This run uses the ASAP7 PDK with modified .lib files. The gates' delay, capacitance and power values were changed, so the results differ from those of the original ASAP7. The other PDK files (.lef, .gds, wire RC) are unchanged.

File: src/rtl/serial_subtractor.sv
// ============================================================================
//  Module   : serial_subtractor
//  Purpose  : Bit-serial N-bit subtractor z = a - b, LSB first, one bit/clock
//  Revision : 1.0  initial release
// ============================================================================
`default_nettype none

module serial_subtractor #(
    parameter int N = 8
) (
    input  logic         clk,
    input  logic         rst,
    input  logic         start,
    input  logic [N-1:0] a,
    input  logic [N-1:0] b,
    output logic         busy,
    output logic         done,
    output logic [N-1:0] z,
    output logic         rout,
    output logic         ovf
);

    localparam int CW = $clog2(N);

    localparam logic [1:0] c_idle = 2'd0;
    localparam logic [1:0] c_run  = 2'd1;
    localparam logic [1:0] c_done = 2'd2;

    localparam logic [CW-1:0] c_last = CW'(N - 1);

    logic [1:0]    r_state;
    logic [N-1:0]  r_a_sh;
    logic [N-1:0]  r_b_sh;
    logic [N-1:0]  r_res;
    logic [CW-1:0] r_cnt;
    logic          r_carry;
    logic          r_a_msb;
    logic          r_b_msb;
    logic [N-1:0]  r_z;
    logic          r_rout;
    logic          r_ovf;

    logic          w_nb;
    logic          w_p;
    logic          w_s;
    logic          w_c;
    logic [N-1:0]  w_res_next;
    logic          w_last;

    // One full-adder cell computing a + ~b + carry; carry is preset to 1.
    assign w_nb       = ~r_b_sh[0];
    assign w_p        = r_a_sh[0] ^ w_nb;
    assign w_s        = w_p ^ r_carry;
    assign w_c        = (r_a_sh[0] & w_nb) | (r_carry & w_p);
    assign w_res_next = {w_s, r_res[N-1:1]};
    assign w_last     = (r_cnt == c_last);

    always_ff @(posedge clk) begin
        if (rst) begin
            r_state <= c_idle;
            r_a_sh  <= '0;
            r_b_sh  <= '0;
            r_res   <= '0;
            r_cnt   <= '0;
            r_carry <= 1'b0;
            r_a_msb <= 1'b0;
            r_b_msb <= 1'b0;
            r_z     <= '0;
            r_rout  <= 1'b0;
            r_ovf   <= 1'b0;
        end else begin
            case (r_state)
                c_idle, c_done: begin
                    if (start) begin
                        r_a_sh  <= a;
                        r_b_sh  <= b;
                        r_a_msb <= a[N-1];
                        r_b_msb <= b[N-1];
                        r_carry <= 1'b1;
                        r_cnt   <= '0;
                        r_state <= c_run;
                    end else begin
                        r_state <= c_idle;
                    end
                end
                c_run: begin
                    r_a_sh  <= {1'b0, r_a_sh[N-1:1]};
                    r_b_sh  <= {1'b0, r_b_sh[N-1:1]};
                    r_res   <= w_res_next;
                    r_carry <= w_c;
                    r_cnt   <= r_cnt + 1'b1;
                    if (w_last) begin
                        // The final sum bit is the result MSB, so overflow uses w_s directly.
                        r_z     <= w_res_next;
                        r_rout  <= ~w_c;
                        r_ovf   <= (r_a_msb != r_b_msb) && (w_s != r_a_msb);
                        r_state <= c_done;
                    end
                end
                default: r_state <= c_idle;
            endcase
        end
    end

    assign busy = (r_state == c_run);
    assign done = (r_state == c_done);
    assign z    = r_z;
    assign rout = r_rout;
    assign ovf  = r_ovf;

endmodule

`default_nettype wire

File: config.mk
export PLATFORM = asap7
export DESIGN_NAME = serial_subtractor
export DESIGN_NICKNAME = d
export VERILOG_FILES = /design/src/rtl/serial_subtractor.sv
export SDC_FILE = /design/constraint.sdc
export NUM_CORES = 1
export LEC_CHECK = 0
export BUFFER_PORTS_ARGS = -buffer_cell BUFx4_ASAP7_75t_R
export CORE_MARGIN = 1
export CORE_UTILIZATION = 56
export CORNER = WC
export CTS_BUF_LIST = BUFx16f_ASAP7_75t_R
export CTS_CLUSTER_SIZE = 8
export DETAILED_ROUTE_END_ITERATION = 12
export PLACE_DENSITY_LB_ADDON = 0.3
export SLEW_MARGIN = 20
export SYNTH_ARGS = -nofsm -noshare
export SYNTH_HDL_FRONTEND = slang
export SYNTH_SLANG_ARGS = --single-unit
export WC_NLDM_LIB_FILES = /design/modified/asap7sc7p5t_AO_RVT_SS_nldm_211120.lib /design/modified/asap7sc7p5t_INVBUF_RVT_SS_nldm_220122.lib /design/modified/asap7sc7p5t_OA_RVT_SS_nldm_211120.lib /design/modified/asap7sc7p5t_SIMPLE_RVT_SS_nldm_211120.lib /design/modified/asap7sc7p5t_SEQ_RVT_SS_nldm_220123.lib
File: constraint.sdc
# times in ps, capacitances in fF
create_clock -name clk -period 290 [get_ports clk]
set_input_delay 29 -clock clk [delete_from_list [all_inputs] [get_ports clk]]
set_output_delay 29 -clock clk [all_outputs]
set_load 2 [all_outputs]
File: asap7_excerpts/config.mk
# From asap7/config.mk (excerpt)
# A value set with ?= is a default, which the design's own settings replace.
export DONT_USE_CELLS          = *x1p*_ASAP7* *xp*_ASAP7*
export DONT_USE_CELLS          += SDF* ICG*
export PLACE_DENSITY ?= 0.60
export MIN_ROUTING_LAYER       ?= M2
export MIN_CLK_ROUTING_LAYER   ?= M4
export MAX_ROUTING_LAYER       ?= M7
File: asap7_excerpts/tech.lef
# From asap7/lef/asap7_tech_1x_201209.lef (excerpt)
LAYER M2
  TYPE ROUTING ;
  DIRECTION HORIZONTAL ;
  WIDTH 0.018 ;
  PITCH 0.045 0.036 ;
END M2
LAYER M3
  TYPE ROUTING ;
  DIRECTION VERTICAL ;
  PITCH 0.036 ;
  WIDTH 0.018 ;
END M3
LAYER M4
  TYPE ROUTING ;
  DIRECTION HORIZONTAL ;
  PITCH 0.048 ;
  WIDTH 0.024 ;
END M4
LAYER M5
  TYPE ROUTING ;
  DIRECTION VERTICAL ;
  PITCH 0.048 ;
  WIDTH 0.024 ;
END M5
LAYER M6
  TYPE ROUTING ;
  DIRECTION HORIZONTAL ;
  PITCH 0.064 ;
  WIDTH 0.032 ;
END M6
LAYER M7
  TYPE ROUTING ;
  DIRECTION VERTICAL ;
  PITCH 0.064 ;
  WIDTH 0.032 ;
  TYPE ROUTING ;
  DIRECTION VERTICAL ;
END M7
# From asap7/lef/asap7sc7p5t_28_R_1x_220121a.lef (excerpt)
SITE asap7sc7p5t
  CLASS CORE ;
  SIZE 0.054 BY 0.270 ;
END asap7sc7p5t
File: asap7_excerpts/setRC.tcl
# From asap7/setRC.tcl (excerpt)
# Resistance in kohm and capacitance in fF, per um of wire. Final timing uses extracted values instead.
set_layer_rc -layer M2 -resistance 4.62311E-02 -capacitance 1.84542E-01
set_layer_rc -layer M3 -resistance 3.63251E-02 -capacitance 1.53955E-01
set_layer_rc -layer M4 -resistance 2.03083E-02 -capacitance 1.89434E-01
set_layer_rc -layer M5 -resistance 1.93005E-02 -capacitance 1.71593E-01
set_layer_rc -layer M6 -resistance 1.18619E-02 -capacitance 1.76146E-01
set_layer_rc -layer M7 -resistance 1.25311E-02 -capacitance 1.47030E-01
set_wire_rc -signal -resistance 3.23151E-02 -capacitance 1.73323E-01
set_wire_rc -clock -resistance 5.13971E-02 -capacitance 1.44549E-01
File: asap7_excerpts/modified/cells.lib
/* modified .lib (not the original values) */
/* An excerpt, not the whole library; the values are the modified ones that the flow read. It holds,
   for a selection of cell families, the type with the most total area after synthesis of run 1. It
   also covers part of the worst setup path after layout of run 1. Delay tables are given for some
   arcs of that path, cut to the rows and columns near its slews and loads. The other tables are
   samples, cut to their first index points. Units and nominal conditions, the same in each file,
   are given once. Everything else is left out. */
/* /design/modified/asap7sc7p5t_AO_RVT_SS_nldm_211120.lib (modified) */
library (asap7sc7p5t_AO_RVT_SS_nldm_211120) {
  delay_model : table_lookup;
  capacitive_load_unit (1,ff);
  leakage_power_unit : "1pW";
  time_unit : "1ps";
  voltage_unit : "1V";
  input_threshold_pct_fall : 50;
  input_threshold_pct_rise : 50;
  nom_voltage : 0.63;
  output_threshold_pct_fall : 50;
  output_threshold_pct_rise : 50;
  slew_lower_threshold_pct_fall : 10;
  slew_lower_threshold_pct_rise : 10;
  slew_upper_threshold_pct_fall : 90;
  slew_upper_threshold_pct_rise : 90;
  lu_table_template (delay_template_7x7_x1) {
    variable_1 : input_net_transition;
    variable_2 : total_output_net_capacitance;
  }
  cell (AO32x1_ASAP7_75t_R) {
    area : 0.11664;
    leakage_power () {
      value : 1554.58;
    }
    pin (Y) {
      direction : output;
      function : "(A1 * A2 * A3) + (B1 * B2)";
      timing () {
        related_pin : "A1";
        timing_sense : positive_unate;
        timing_type : combinational;
        cell_rise (delay_template_7x7_x1) {
          index_1 ("5, 10, 20");
          index_2 ("0.72, 1.44, 2.88");
          values ( \
            "24.6425, 29.1211, 36.9497", \
            "25.6791, 30.1693, 37.9712", \
            "28.01, 32.4911, 40.3046" \
          );
        }
      }
    }
    pin (A1) {
      direction : input;
      capacitance : 0.527685;
    }
    pin (A2) {
      direction : input;
      capacitance : 0.432625;
    }
    pin (A3) {
      direction : input;
      capacitance : 0.487204;
    }
    pin (B1) {
      direction : input;
      capacitance : 0.469393;
    }
    pin (B2) {
      direction : input;
      capacitance : 0.421596;
    }
  }
}
/* /design/modified/asap7sc7p5t_INVBUF_RVT_SS_nldm_220122.lib (modified) */
library (asap7sc7p5t_INVBUF_RVT_SS_nldm_211120) {
  lu_table_template (delay_template_7x7_x1) {
    variable_1 : input_net_transition;
    variable_2 : total_output_net_capacitance;
  }
  power_lut_template (power_template_7x7_x1) {
    variable_1 : input_transition_time;
    variable_2 : total_output_net_capacitance;
  }
  cell (BUFx2_ASAP7_75t_R) {
    area : 0.0729;
    leakage_power () {
      value : 1961.34;
    }
    pin (Y) {
      direction : output;
      function : "A";
      timing () {
        related_pin : "A";
        timing_sense : positive_unate;
        timing_type : combinational;
        cell_rise (delay_template_7x7_x1) {
          index_1 ("5, 10, 20");
          index_2 ("1.44, 2.88");
          values ( \
            "12.2035, 14.8524", \
            "13.1521, 15.8128", \
            "14.9485, 17.5852" \
          );
        }
      }
    }
    pin (A) {
      direction : input;
      capacitance : 0.69897;
    }
  }
  cell (INVx1_ASAP7_75t_R) {
    area : 0.04374;
    leakage_power () {
      value : 353.579;
    }
    pin (Y) {
      direction : output;
      function : "!A";
      timing () {
        related_pin : "A";
        timing_sense : negative_unate;
        timing_type : combinational;
        cell_rise (delay_template_7x7_x1) {
          index_1 ("10, 20, 40, 80");
          index_2 ("1.44, 2.88");
          values ( \
            "10.3478, 16.1854", \
            "12.6181, 18.4688", \
            "16.9005, 23.2507", \
            "22.6809, 31.4521" \
          );
        }
      }
      internal_power () {
        related_pin : "A";
        rise_power (power_template_7x7_x1) {
          index_1 ("5, 10, 20");
          index_2 ("0.72, 1.44");
          values ( \
            "0.112178, 0.113909", \
            "0.108971, 0.111439", \
            "0.105297, 0.107003" \
          );
        }
      }
    }
    pin (A) {
      direction : input;
      capacitance : 0.781334;
    }
  }
}
/* /design/modified/asap7sc7p5t_OA_RVT_SS_nldm_211120.lib (modified) */
library (asap7sc7p5t_OA_RVT_SS_nldm_211120) {
  lu_table_template (delay_template_7x7_x1) {
    variable_1 : input_net_transition;
    variable_2 : total_output_net_capacitance;
  }
  power_lut_template (power_template_7x7_x1) {
    variable_1 : input_transition_time;
    variable_2 : total_output_net_capacitance;
  }
  cell (OA21x2_ASAP7_75t_R) {
    area : 0.10206;
    leakage_power () {
      value : 1547.32;
    }
    pin (Y) {
      direction : output;
      function : "(A1 * B) + (A2 * B)";
      timing () {
        related_pin : "A1";
        timing_sense : positive_unate;
        timing_type : combinational;
        cell_rise (delay_template_7x7_x1) {
          index_1 ("5, 10, 20");
          index_2 ("1.44, 2.88");
          values ( \
            "19.6282, 23.3997", \
            "20.6235, 24.4001", \
            "22.8675, 26.6261" \
          );
        }
      }
      internal_power () {
        related_pin : "B";
        when : "(!A1 * A2)";
        rise_power (power_template_7x7_x1) {
          index_1 ("5, 10, 20");
          index_2 ("1.44, 2.88, 5.76");
          values ( \
            "0.128018, 0.133642, 0.138882", \
            "0.126227, 0.131653, 0.136982", \
            "0.123202, 0.128115, 0.133437" \
          );
        }
      }
    }
    pin (A1) {
      direction : input;
      capacitance : 0.554045;
    }
    pin (A2) {
      direction : input;
      capacitance : 0.586358;
    }
    pin (B) {
      direction : input;
      capacitance : 0.574137;
    }
  }
}
/* /design/modified/asap7sc7p5t_SIMPLE_RVT_SS_nldm_211120.lib (modified) */
library (asap7sc7p5t_SIMPLE_RVT_SS_nldm_211120) {
  lu_table_template (delay_template_7x7_x1) {
    variable_1 : input_net_transition;
    variable_2 : total_output_net_capacitance;
  }
  cell (AND2x2_ASAP7_75t_R) {
    area : 0.08748;
    leakage_power () {
      value : 1106.65;
    }
    pin (Y) {
      direction : output;
      function : "(A * B)";
    }
    pin (A) {
      direction : input;
      capacitance : 0.51462;
    }
    pin (B) {
      direction : input;
      capacitance : 0.563946;
    }
  }
  cell (AND3x1_ASAP7_75t_R) {
    area : 0.08748;
    pin (Y) {
      direction : output;
      function : "(A * B * C)";
      timing () {
        related_pin : "C";
        timing_sense : positive_unate;
        timing_type : combinational;
        cell_rise (delay_template_7x7_x1) {
          index_1 ("10, 20, 40, 80");
          index_2 ("0.72, 1.44");
          values ( \
            "29.3655, 34.2603", \
            "31.0905, 35.9627", \
            "34.2241, 39.1152", \
            "39.2932, 44.3213" \
          );
        }
      }
    }
    pin (A) {
      direction : input;
      capacitance : 0.630968;
    }
    pin (B) {
      direction : input;
      capacitance : 0.587803;
    }
    pin (C) {
      direction : input;
      capacitance : 0.586894;
    }
  }
  cell (FAx1_ASAP7_75t_R) {
    area : 0.20412;
    leakage_power () {
      value : 2471.7;
    }
    pin (CON) {
      direction : output;
      function : "(!A * !B) + (!A * !CI) + (!B * !CI)";
    }
    pin (SN) {
      direction : output;
      function : "(A * B * !CI) + (A * !B * CI) + (!A * B * CI) + (!A * !B * !CI)";
      timing () {
        related_pin : "A";
        timing_sense : non_unate;
        timing_type : combinational;
        cell_fall (delay_template_7x7_x1) {
          index_1 ("20, 40");
          index_2 ("0.72, 1.44, 2.88");
          values ( \
            "52.1979, 70.7303, 107.484", \
            "56.5007, 75.1341, 111.9" \
          );
        }
      }
    }
    pin (A) {
      direction : input;
      capacitance : 1.58053;
    }
    pin (B) {
      direction : input;
      capacitance : 1.72938;
    }
    pin (CI) {
      direction : input;
      capacitance : 1.31233;
    }
  }
  cell (NAND2x1_ASAP7_75t_R) {
    area : 0.08748;
    leakage_power () {
      value : 499.751;
    }
    pin (Y) {
      direction : output;
      function : "(!A) + (!B)";
      timing () {
        related_pin : "A";
        timing_sense : negative_unate;
        timing_type : combinational;
        cell_rise (delay_template_7x7_x1) {
          index_1 ("5, 10");
          index_2 ("0.72, 1.44");
          values ( \
            "8.15195, 10.7368", \
            "9.04738, 11.6544" \
          );
        }
      }
    }
    pin (A) {
      direction : input;
      capacitance : 0.860156;
    }
    pin (B) {
      direction : input;
      capacitance : 0.859733;
    }
  }
  cell (NOR2x1_ASAP7_75t_R) {
    area : 0.08748;
    leakage_power () {
      value : 919.72;
    }
    pin (Y) {
      direction : output;
      function : "(!A * !B)";
      timing () {
        related_pin : "A";
        timing_sense : negative_unate;
        timing_type : combinational;
        cell_rise (delay_template_7x7_x1) {
          index_1 ("5, 10, 20");
          index_2 ("0.72, 1.44, 2.88");
          values ( \
            "10.7374, 14.318, 21.401", \
            "11.9941, 15.6013, 22.7134", \
            "14.1697, 17.8038, 24.9592" \
          );
        }
      }
    }
    pin (A) {
      direction : input;
      capacitance : 1.00602;
    }
    pin (B) {
      direction : input;
      capacitance : 1.02255;
    }
  }
  cell (OR3x1_ASAP7_75t_R) {
    area : 0.08748;
    leakage_power () {
      value : 697.009;
    }
    pin (Y) {
      direction : output;
      function : "(A) + (B) + (C)";
      timing () {
        related_pin : "C";
        timing_sense : positive_unate;
        timing_type : combinational;
        cell_rise (delay_template_7x7_x1) {
          index_1 ("10, 20");
          index_2 ("0.72, 1.44, 2.88");
          values ( \
            "20.3155, 24.8233, 33.46", \
            "23.5158, 28.0177, 36.6548" \
          );
        }
      }
    }
    pin (A) {
      direction : input;
      capacitance : 0.576638;
    }
    pin (B) {
      direction : input;
      capacitance : 0.536448;
    }
    pin (C) {
      direction : input;
      capacitance : 0.536995;
    }
  }
}
/* /design/modified/asap7sc7p5t_SEQ_RVT_SS_nldm_220123.lib (modified) */
library (asap7sc7p5t_SEQ_RVT_SS_nldm_220123) {
  lu_table_template (delay_template_7x7) {
    variable_1 : input_net_transition;
    variable_2 : total_output_net_capacitance;
  }
  power_lut_template (passive_power_template_7x1) {
    variable_1 : input_transition_time;
  }
  cell (DFFHQNx1_ASAP7_75t_R) {
    area : 0.2916;
    leakage_power () {
      value : 2613.04;
    }
    pin (QN) {
      direction : output;
      function : "IQN";
      timing () {
        related_pin : "CLK";
        timing_sense : non_unate;
        timing_type : rising_edge;
        cell_fall (delay_template_7x7) {
          index_1 ("5, 10, 20");
          index_2 ("0.72, 1.44, 2.88, 5.76");
          values ( \
            "47.5709, 53.3035, 62.3273, 75.4646", \
            "48.8218, 54.5515, 63.5843, 76.7252", \
            "51.3187, 57.0484, 66.0747, 79.221" \
          );
        }
      }
    }
    pin (CLK) {
      direction : input;
      capacitance : 0.571697;
      internal_power () {
        when : "(!D * !QN)";
        fall_power (passive_power_template_7x1) {
          index_1 ("5, 10");
          values ( \
            "0.47838, 0.476151" \
          );
        }
      }
    }
    pin (D) {
      direction : input;
      capacitance : 0.671649;
    }
    ff (IQN,IQNN) {
      clocked_on : "CLK";
      next_state : "!D";
    }
  }
}
The following results are with the modified .lib, not the original.
=== The excerpt's cells in the synthesized netlist of run 1 ===
{| class="wikitable"
|+ Cells by type
! cell type !! number !! area (µm²)
|-
| DFFHQNx1 || 41 || 11.956
|-
| OA21x2 || 21 || 2.143
|-
| INVx1 || 42 || 1.837
|-
| NOR2x1 || 20 || 1.750
|-
| AO32x1 || 14 || 1.633
|-
| NAND2x1 || 15 || 1.312
|-
| BUFx2 || 13 || 0.948
|-
| OR3x1 || 4 || 0.350
|-
| AND2x2 || 3 || 0.262
|-
| AND3x1 || 3 || 0.262
|-
| FAx1 || 1 || 0.204
|-
| other types (6) || 31 || 3.280
|-
| all cells || 208 || 25.938
|}

=== Cell delays on the worst setup path of the routed design of run 1 ===
With extracted wires. A load is pins plus wire; the timer also models wire resistance, so a delay can differ from the table's value at that load.

* Kind: flip-flop to flip-flop
* Clock arrival at the launching flip-flop: 28.1 ps

{| class="wikitable"
|+ Arcs
! cell type !! arc !! transitions !! input wire delay (ps) !! input transition (ps) !! load capacitance (fF) !! cell delay (ps)
|-
| DFFHQNx1 || CLK to QN || rise to fall || 0.0 || 7.9 || 1.88 || 56.7
|-
| INVx1 || A to Y || fall to rise || 0.0 || 31.3 || 1.75 || 16.3
|-
| FAx1 || A to SN || rise to fall || 0.1 || 21.0 || 1.41 || 70.1
|-
| INVx1 || A to Y || fall to rise || 0.1 || 61.3 || 1.73 || 21.5
|-
| AND3x1 || C to Y || rise to rise || 0.1 || 26.1 || 0.59 || 31.2
|-
| OR3x1 || C to Y || rise to rise || 0.0 || 15.3 || 0.67 || 21.7
|-
| AND3x2 || C to Y || rise to rise || 0.0 || 13.6 || 0.71 || 33.3
|}

* Data arrival time: 279.3 ps
* Data required time: 301.9 ps
* Path slack: 22.6 ps

The following results are with the modified .lib, not the original.
==> impl_results.md, run 1 <==
* Post-synthesis sequential element count at 41
* Critical Path Max Stage Delay at 70 ps
* Die Y at 8.81 um
* FF-to-FF Start: r_a_sh[0]
* FP Rows at 24
* Final core occ at 72.4%
* Worst path slowest cell: FAx1
* Crit Reg-Reg Endpoint: ovf
* Post-CTS sizing at 0
* M2 usage at 15.5%
* Clock Sinks at 41
* CTS tree: built
* Vias at 1,781
* Placed Cells incl. Taps at 280
* Status: completed
* Worst slew margin at 73.1%
* Share of the synthesized area in the top cell type at 46.1%
* Reg2reg setup slack at 23 ps
* Reg2reg path depth at 6
* Crit-path most repeated cell: INVx1
* Share of cells above drive strength 1 at 36.1%
* Hold-critical path depth at 2
* Min-Delay Endpoint: r_a_sh[7]
* Die ar. at 77.5 um^2
* # fillers at 227
* GRT Max-Usage Layer: M2
* Root buffer cell: BUFx16f
* Global-route wire length before repair at 726 um
* H-tree depth at 2
* Core Region at 43.7 um^2
* Post-Route WL at 419 um
* HP Class: primary input to flip-flop
* Total power at 0.336 mW
* TNS Setup at 0 ps
* Pwr dens at 10,600 nW/um^2
* M3 usage at 14.3%
* GP Congestion at 0.482
* GR M4 Demand/Resource at 2.95%
* Synth cell types at 17
* CP startpoint kind: flip-flop
* Critical Path AT at 279 ps
* Worst slew pin tran at 86.1 ps
* Vias in the first global route at 1,714
* # port buffers at 30
* GRT Residual Overflow at 0
* MaxCap Viol Count at 0
* I/O pins at 31
* Starting Density at 59.3%
* Synthesized area at 25.9 um^2
* Layout area overhead at 22.1%
* Unrepaired setup endpoints after global routing: false
* Worst path required time at 302 ps
* Wire per inst at 1.47 um
* Final non-filler cell total at 286
* DIE WIDTH at 8.81 um
* Initial DRC Count at 44
* VDD IR max at 3.73 mV
* Syn nets at 228
* Setup violators final at 0
* DRC Markers at 0
* YS warnings at 1
* CTS Hold Buffers Added at 0
* Worst Min Path Start: rst
* Leading area contributor after synthesis: DFFHQNx1
* Tot GR Track Use at 7.34%
* Synthesized instance count at 208
* Syn Area/Cell at 0.125 um^2
* Hold Slack at 21.8 ps
* Slew Limit Fails at 0
* Fin. Hold Viols at 0
* Final period utilization at 92.2%
* Worst-skew pair later-pin latency at 28 ps
* Ant diodes at 0
* Post-CTS Setup Bufs at 0
* Clock-pin slew on the worst setup and hold paths at 9 ps
* Antenna Nets Post-Route at 0
* Worst setup EP type: flip-flop
* Crit Path Category: flip-flop to flip-flop
* Fin Clk Skew at 1.89 ps
* Largest net degree at the start of global routing at 35
* Largest fanout on the critical path at 3
* Leak pwr at 343 nW
* Final min period at 267 ps
* Max clock buf depth at 2
* Worst path cell trace: INVx1 > FAx1 > INVx1 > AND3x1 > OR3x1 > AND3x2
* Dpl hpwl at 295 um
* Detailed Routing Iterations Pass 1 at 4
* TritonCTS Buffers at 5
* Final layout net count at 259
* Fmax at 3.74 GHz
* Vias/cell at 6.23
* Synth top area cells: DFFHQNx1, OA21x2, OA211x2
* Seq/Total Area, Yosys at 46.1%
[area by class of cell]
class / instances / area, um^2 / share of cell area, %
multi-input combinational: 111 / 11.1 / 35.1
clock buffer: 5 / 1.60 / 5.06
inverter: 42 / 1.84 / 5.80
sequential: 41 / 12.0 / 37.7
clock inverter: 1 / 0.0583 / 0.184
timing repair buffer: 38 / 3.72 / 11.7
tap: 48 / 1.40 / 4.42
[Yosys cell counts]
cell,n
DFFHQNx1,41
BUFx3,1
NAND2x1,15
FAx1,1
OA211x2,17
AND2x2,3
BUFx2,13
AO32x1,14
OR4x1,2
AO21x1,9
AOI21x1,1
AND3x2,1
INVx1,42
AND3x1,3
NOR2x1,20
OA21x2,21
OR3x1,4
[stage by stage]
step / area [um^2] / worst slack [ps]
final: 31.7 / 22.6
after global routing: 31.7 / 4.39
after CTS: 31.7 / 21.3
after detailed placement: 30.0 / 15.3
after global placement: 30.0 / 18.8
after floorplan: 25.9 / 29.5
[cells by family after synthesis]
logic type | share of synthesized area [%]
AND/OR/NAND/NOR | 16.4
buffers and inverters | 11.1
AO/OA/AOI/OAI | 25.7
adder cells (fa/ha/maj) | 0.787
flip-flops | 46.1
[cell usage in the layout (no fill, tap or decap), drive strengths merged]
master,instances
AND2,3
AND3,4
AO21,9
INV,43
FA,1
DFFHQN,41
AO32,14
OR4,2
NOR2,20
BUF,43
OA211,17
AOI21,1
OA21,21
OR3,4
NAND2,15
[flip-flops by register name (all words and copies together) (netlist names), 2 cells and up]
register  count
r_b_sh        8
z             8
r_res         7
r_state       2
r_cnt         3
r_a_sh        8
[where the power goes]
group / internal, mW / switching (mW)
Combinational: 0.0221 / 0.0210
Sequential: 0.153 / 0.00482
Clock: 0.0749 / 0.0599
[critical path: cells and delay by family (launching register included)]
kind / cells / cell delay (ps)
adders and majority gates: 1 / 70
buffers and inverters: 2 / 38
DFF: 1 / 57
and+or+nand+nor: 3 / 86
[layer usage]
metal | vias to the layer above | routed length, um
M1 | 744 | -
M2 | 921 | 171
M3 | 96 | 197
M4 | 20 | 32
M5 | 0 | 17
M6 | 0 | 0
M7 | - | 0
[how the worst max path moves through the flow]
| stage | cells past startpoint | slack, ps | from | endpoint |
|---|---|---|---|---|
| after floorplan | 6 | 30 | r_a_sh[0] | ovf |
| after global placement | 6 | 19 | r_a_sh[0] | ovf |
| after detailed placement | 6 | 15 | r_a_sh[0] | ovf |
| after CTS | 6 | 21 | r_a_sh[0] | ovf |
| after global routing | 6 | 4 | r_a_sh[0] | ovf |
| final | 6 | 23 | r_a_sh[0] | ovf |
Note: power is estimated with default switching activity, not from simulation.
==> run 2: changes to the inputs <==
- BUFFER_PORTS_ARGS: -buffer_cell BUFx4_ASAP7_75t_R -> not set
- CORE_UTILIZATION: 56 -> 62
- DONT_BUFFER_PORTS: not set -> 1
The following results are with the modified .lib, not the original.
==> run 2 against run 1 <==
Clock skew is essentially flat. Critical path depth stayed put. Global-route usage is 0.77 points higher. Combinational power down 10%. Clock power is essentially flat. Design area decreased by 9.6%. Routed wire length up 3.3%. Cell count fell by 10%. Core utilization fell by 0.68 points. Flip-flop and latch count unchanged. Worst setup slack worse by 9.1 ps.
==> impl_results.md, run 2 (synthesis results as in run 1) <==
* Status: completed
* Hold Slack at 12.2 ps (-9.55 ps)
* HP Class: primary input to flip-flop
* MaxCap Viol Count at 0 (unchanged)
* Clock-pin slew on the worst setup and hold paths at 9 ps (about the same)
* Share of cells above drive strength 1 at 26.2% (-9.9 points)
* Final period utilization at 95.3% (+3.1 points)
* Slew Limit Fails at 0 (unchanged)
* Layout area overhead at 10.4%
* Detailed Routing Iterations Pass 1 at 4 (unchanged)
* Critical Path AT at 288 ps (+9 ps)
* Register area at 12.0 um^2 (unchanged)
* # port buffers at 0 (-100%)
* I/O pins at 31 (unchanged)
* Post-CTS Setup Bufs at 0 (unchanged)
* Worst path required time at 302 ps (about the same)
* Pwr dens at 11,700 nW/um^2 (+9.9%)
* Tot GR Track Use at 8.11% (+0.77 points)
* Multi-input gate area at 11.1 um^2 (unchanged)
* FP Rows at 23 (-4.2%)
* Die ar. at 71.7 um^2 (-7.5%)
* M3 Wirelength at 206 um (+4.6%)
* Dpl hpwl at 305 um (+3.5%)
* Fin Clk Skew at 1.94 ps (+0.0439 ps)
* Commonest cells after routing, fill and taps aside: INVx1, DFFHQNx1, OA21x2
* TritonCTS Buffers at 5 (unchanged)
* # fillers at 217 (-4.4%)
* Final layout net count at 229 (-12%)
* Core Region at 39.9 um^2 (-8.8%)
* Post-Route WL at 433 um (+3.3%)
* Placed Cells incl. Taps at 247 (-12%)
* Leak pwr at 261 nW (-24%)
* GRT Residual Overflow at 0 (unchanged)
* Commonest non-fill, non-tap cell in the layout: INVx1
* Final min period at 277 ps (+9.10 ps)
* Die Y at 8.47 um (-3.8%)
* Vias at 1,716 (-3.6%)
* Crit Reg-Reg Endpoint: ovf
* Worst path cell trace: INVx1 > FAx1 > INVx1 > AND3x1 > OR3x1 > AND3x2
* Wire per inst at 1.69 um (+15%)
* H-tree depth at 2 (unchanged)
* TNS Setup at 0 ps (unchanged)
* Worst slew margin at 64.4% (-8.7 points)
* Ant diodes at 0 (unchanged)
* Fin. Hold Viols at 0 (unchanged)
* Vias/cell at 6.70 (+7.6%)
* Vias in the first global route at 1,702 (-0.70%)
* CP startpoint kind: flip-flop
* Final non-filler cell total at 256 (-10%)
* Setup violators final at 0 (unchanged)
* Crit path to: ovf
* Crit Path Category: flip-flop to flip-flop
* Crit-path most repeated cell: INVx1
* Worst slew pin tran at 114 ps (+28.0 ps)
* Worst Min Path Start: rst
* Root buffer cell: BUFx16f
* DIE WIDTH at 8.47 um (-3.8%)
* Fmax at 3.62 GHz (-3.3%)
* M4 routed WL at 58 um (+81%)
* Max clock buf depth at 2 (unchanged)
* FF-to-FF Start: r_a_sh[0]
* Starting Density at 65.0% (+5.7 points)
* Critical Path Max Stage Delay at 75 ps (+5 ps)
* Worst setup EP type: flip-flop
* Reg2reg setup slack at 13 ps (-9 ps)
* Unrepaired setup endpoints after global routing: false
* Routed M2 length at 146 um (-15%)
* GP Congestion at 0.524 (+8.7%)
* Initial DRC Count at 33 (-25%)
* DRC Markers at 0 (unchanged)
* Worst path slowest cell: FAx1
* VDD IR max at 5.15 mV (+38%)
* Clock Sinks at 41 (unchanged)
* Antenna Nets Post-Route at 0 (unchanged)
* Setup crit start: r_a_sh[0]
* Largest fanout on the critical path at 3 (unchanged)
* Worst-skew pair later-pin latency at 29 ps (about the same)
* Global-route wire length before repair at 725 um (-0.14%)
* Reg2reg path depth at 6 (unchanged)
* Largest net degree at the start of global routing at 23 (-34%)
* CTS tree: built
run 2: cell types whose count changed in the layout (fill, tap and decap cells not counted), sizes merged:
cell,change
BUF,-30
INV,+2
run 2: repair_timing:
action,in CTS,in global routing
hold buffers,1,0
hold endpoints to repair,6,0
setup endpoints to repair,0,0
gates resized for setup,0,0
run 2: layout make-up:
class | instances | share of cell area [%]
clock buffers | 5 | 5.60
inverters | 42 | 6.42
multi-input cells | 111 | 38.8
repair buffers | 8 | 2.29
flip-flops and latches | 41 | 41.8
clock inverters | 3 | 0.458
well taps | 46 | 4.68
run 2: layer usage:
layer	track usage [%]	share of wire [%]
M3	16.8	48
M5	3.15	4.8
M2	15.3	34
M7	0	0
M4	4.50	13
M6	0	0
run 2: power by group:
| group | total [mW] | leakage (nW) | internal [mW] | switching (mW) |
|---|---|---|---|---|
| sequential | 0.158 | 90.5 | 0.153 | 0.00481 |
| combinational | 0.0389 | 134 | 0.0185 | 0.0203 |
| clock | 0.137 | 37.3 | 0.0759 | 0.0611 |
run 2: worst min-delay path by stage:
stage	cells past startpoint	endpoint
after floorplan	3	r_a_msb
after global placement	1	r_a_msb
after detailed placement	1	r_a_sh[7]
after CTS	2	r_cnt[2]
after global routing	2	r_cnt[2]
final	2	r_cnt[2]
run 2: metrics by stage:
stage / setup slack, ps / utilization [%] / total power [mW] / cell area (um^2)
floorplan: 29.5 / - / 0.195 / 25.9
global placement: 20.9 / 67.2 / 0.197 / 26.8
detailed placement: 13.5 / 67.2 / 0.198 / 26.8
CTS: 14.7 / 71.8 / 0.335 / 28.6
global route: 4.42 / 71.8 / 0.341 / 28.6
finish: 13.5 / 71.8 / 0.334 / 28.6
run 2: worst max-delay path: cells and delay by family, from the launching register on:
kind	cells	cell delay, ps
AND/OR/NAND/NOR	3	87
adder cells (fa/ha/maj)	1	75
flip-flops	1	58
buffers and inverters	2	39
==> run 3: changes to the inputs <==
- ABC_AREA: not set -> 1
- CORE_ASPECT_RATIO: not set -> 0.8
- CORE_UTILIZATION: 62 -> 63
The following results are with the modified .lib, not the original.
==> run 3 against run 2 <==
Total power increased by 2.4%. Synthesized cell count increased by 40%. Sequential share of layout area is 8.1 points lower. Critical path type unchanged. Largest cell class is now multi-input gates.
==> impl_results.md, run 3 <==
* Fin. Hold Viols at 0 (unchanged)
* Clock Sinks at 41 (unchanged)
* HP Class: primary input to flip-flop
* Synthesized instance count at 291 (+40%)
* Synth cell types at 21 (+4)
* CP startpoint kind: flip-flop
* Pwr dens at 9610 nW/um^2 (-17%)
* Critical Path AT at 258 ps (-30 ps)
* Critical Path Max Stage Delay at 83 ps (+7 ps)
* Setup crit start: r_a_sh[0]
* Fin Clk Skew at 3.49 ps (+1.55 ps)
* Starting Density at 66.5% (+1.5 points)
* Commonest non-fill, non-tap cell in the layout: NAND2x1
* Worst path slowest cell: FAx1
* Final min period at 244 ps (-32.7 ps)
* Worst slew pin tran at 126 ps (+11.5 ps)
* Post-Place Worst Slack at 42.1 ps (+28.7 ps)
* Reg2reg setup slack at 46 ps (+33 ps)
* Count leader, synth: NAND2x1
* PnR worst setup slack at 46.2 ps (+32.7 ps)
* CTS tree: built
* Crit Path Category: flip-flop to flip-flop
* Status: completed
* Detailed Routing Iterations Pass 1 at 3 (-1)
* Worst setup EP type: flip-flop
* Unrepaired setup endpoints after global routing: false
* Reg2reg path depth at 7 (+1)
* Fmax at 4.10 GHz (+13%)
* Leading area contributor after synthesis: DFFHQNx1
* Seq/Total Area, Yosys at 35.7% (-10 points)
* H-tree depth at 2 (unchanged)
* Post-synthesis sequential element count at 41 (unchanged)
* TritonCTS Buffers at 5 (unchanged)
* I/O pins at 31 (unchanged)
* Vias in the first global route at 1,839 (+8.0%)
* Routed M2 length at 190 um (+30%)
* Tot GR Track Use at 7.59% (-0.53 points)
* Clock-pin slew on the worst setup and hold paths at 11 ps (+2 ps)
* Worst path cell trace: INVx1 > FAx1 > INVx1 > NAND3x1 > NAND2x1 > NOR2x1 > NOR2x1
* Core Region at 50.3 um^2 (+26%)
* GRT Residual Overflow at 0 (unchanged)
* Crit path to: ovf
* Setup violators final at 0 (unchanged)
* Root buffer cell: BUFx16f
* TNS Setup at 0 ps (unchanged)
* Syn Area/Cell at 0.115 um^2 (-7.8%)
* Ant diodes at 0 (unchanged)
* FF-to-FF Start: r_a_sh[0]
* Slew Limit Fails at 0 (unchanged)
* Post-CTS sizing at 0 (unchanged)
* Worst path required time at 304 ps (+3 ps)
* Largest fanout on the critical path at 3 (unchanged)
* Share of the synthesized area in the top cell type at 35.7% (-10 points)
* DRC Markers at 0 (unchanged)
* M3 Wirelength at 213 um (+3.4%)
* Commonest cells after routing, fill and taps aside: NAND2x1, INVx1, DFFHQNx1
* Post-CTS Setup Bufs at 0 (unchanged)
* Die ar. at 86.4 um^2 (+21%)
* Final layout net count at 309 (+35%)
* Layout area overhead at 6.23%
* Post-synth top flop: DFFHQNx1
* Async SR Flop Fraction at 0% (unchanged)
* Leak pwr at 290 nW (+11%)
* Final period utilization at 84.1% (-11 points)
* Vias/cell at 5.70 (-15%)
* Worst-skew pair later-pin latency at 30 ps (+2 ps)
* Largest net degree at the start of global routing at 29 (+26%)
* DIE WIDTH at 10.1 um (+20%)
* Crit Reg-Reg Endpoint: ovf
* M4 routed WL at 39 um (-33%)
* YS warnings at 1 (unchanged)
* Wire per inst at 1.39 um (-18%)
* FP Rows at 23 (unchanged)
* Post-synth top cells: NAND2x1, INVx1, DFFHQNx1
* GP Congestion at 0.485 (-7.4%)
* Post-Route WL at 465 um (+7.4%)
* Synthesized area at 33.4 um^2 (+29%)
* Syn nets at 311 (+36%)
* Synth top area cells: DFFHQNx1, NAND2x1, INVx1
* MaxCap Viol Count at 0 (unchanged)
* Share of cells above drive strength 1 at 7.61% (-19 points)
* Dpl hpwl at 331 um (+8.5%)
* Initial DRC Count at 11 (-67%)
* Worst slew margin at 60.8% (-3.6 points)
* Vias at 1,910 (+11%)
* Global-route wire length before repair at 801 um (+10%)
* Die Y at 8.52 um (+0.58%)
* Max clock buf depth at 2 (unchanged)
* VDD IR max at 5.47 mV (+6.2%)
* Antenna Nets Post-Route at 0 (unchanged)
* # port buffers at 0 (unchanged)
[run 3: cell count changes after synthesis, sizes merged, moves of 12 or more]
cell   previous run  this run
INV              42        71
AO32             14         0
OA211            17         0
OA21             21         1
NAND2            15        94
OAI21             0        12
AOI21             1        22
[run 3: routing by layer]
metal	vias up	share of wire [%]	GRT usage (%)
M7	-	0	0
M6	0	0	0
M5	0	4.9	3.17
M4	25	8.4	3.33
M3	79	46	14.0
M2	968	41	16.8
M1	838	-	-
[run 3: kinds of logic (layout without fill, tap and decap cells)]
family / after synthesis / in the layout / share of synthesized area, %
AOI/OAI and AO/OA: 45 / 45 / 14.8
and+or+nand+nor: 120 / 120 / 35.1
buffers and inverters: 84 / 82 / 13.7
DFF: 41 / 41 / 35.7
adders and majority gates: 1 / 1 / 0.610
[run 3: what timing repair did]
| item | CTS | global route |
|---|---|---|
| setup endpoints to repair | 0 | 0 |
| hold buffers | 1 | 0 |
| hold endpoints to repair | 21 | 0 |
[run 3: area by class of cell]
type	instances	area, um^2
multi-input combinational	166	16.9
clock buffer	5	1.60
fill	261	14.8
timing repair buffer	4	0.379
inverter	71	3.22
clock inverter	2	0.131
tap	46	1.34
sequential	41	12.0
[run 3: power by group]
part	leakage [nW]	internal, mW	switching, mW
registers	89.4	0.150	0.00293
clock network	37.7	0.0764	0.0634
logic	163	0.0154	0.0327
[run 3: how the worst min path moves through the flow]
stage,startpoint,end,depth (start not counted)
CTS,rst,r_res[3],2
floorplan,rst,r_cnt[1],2
global placement,rst,r_state[0],1
finish,rst,r_res[1],2
detailed placement,rst,r_state[0],1
global route,rst,r_res[3],2
[run 3: critical path: cells and delay by family, from the launching register on]
family / cells / cell delay (ps)
flops: 1 / 50
simple gates: 4 / 45
buf+inv: 2 / 51
fa+ha+maj: 1 / 83
[run 3: metrics by stage]
step	total power, mW	util [%]	instances	area (um^2)	hold slack (ps)
2_1_floorplan	0.204	-	291	33.4	40.0
3_3_place_gp	0.201	67.0	327	33.7	27.4
3_5_place_dp	0.202	67.0	327	33.7	27.4
4_1_cts	0.343	70.6	335	35.5	7.54
5_1_grt	0.350	70.6	335	35.5	8.40
6_report	0.342	70.6	335	35.5	7.40
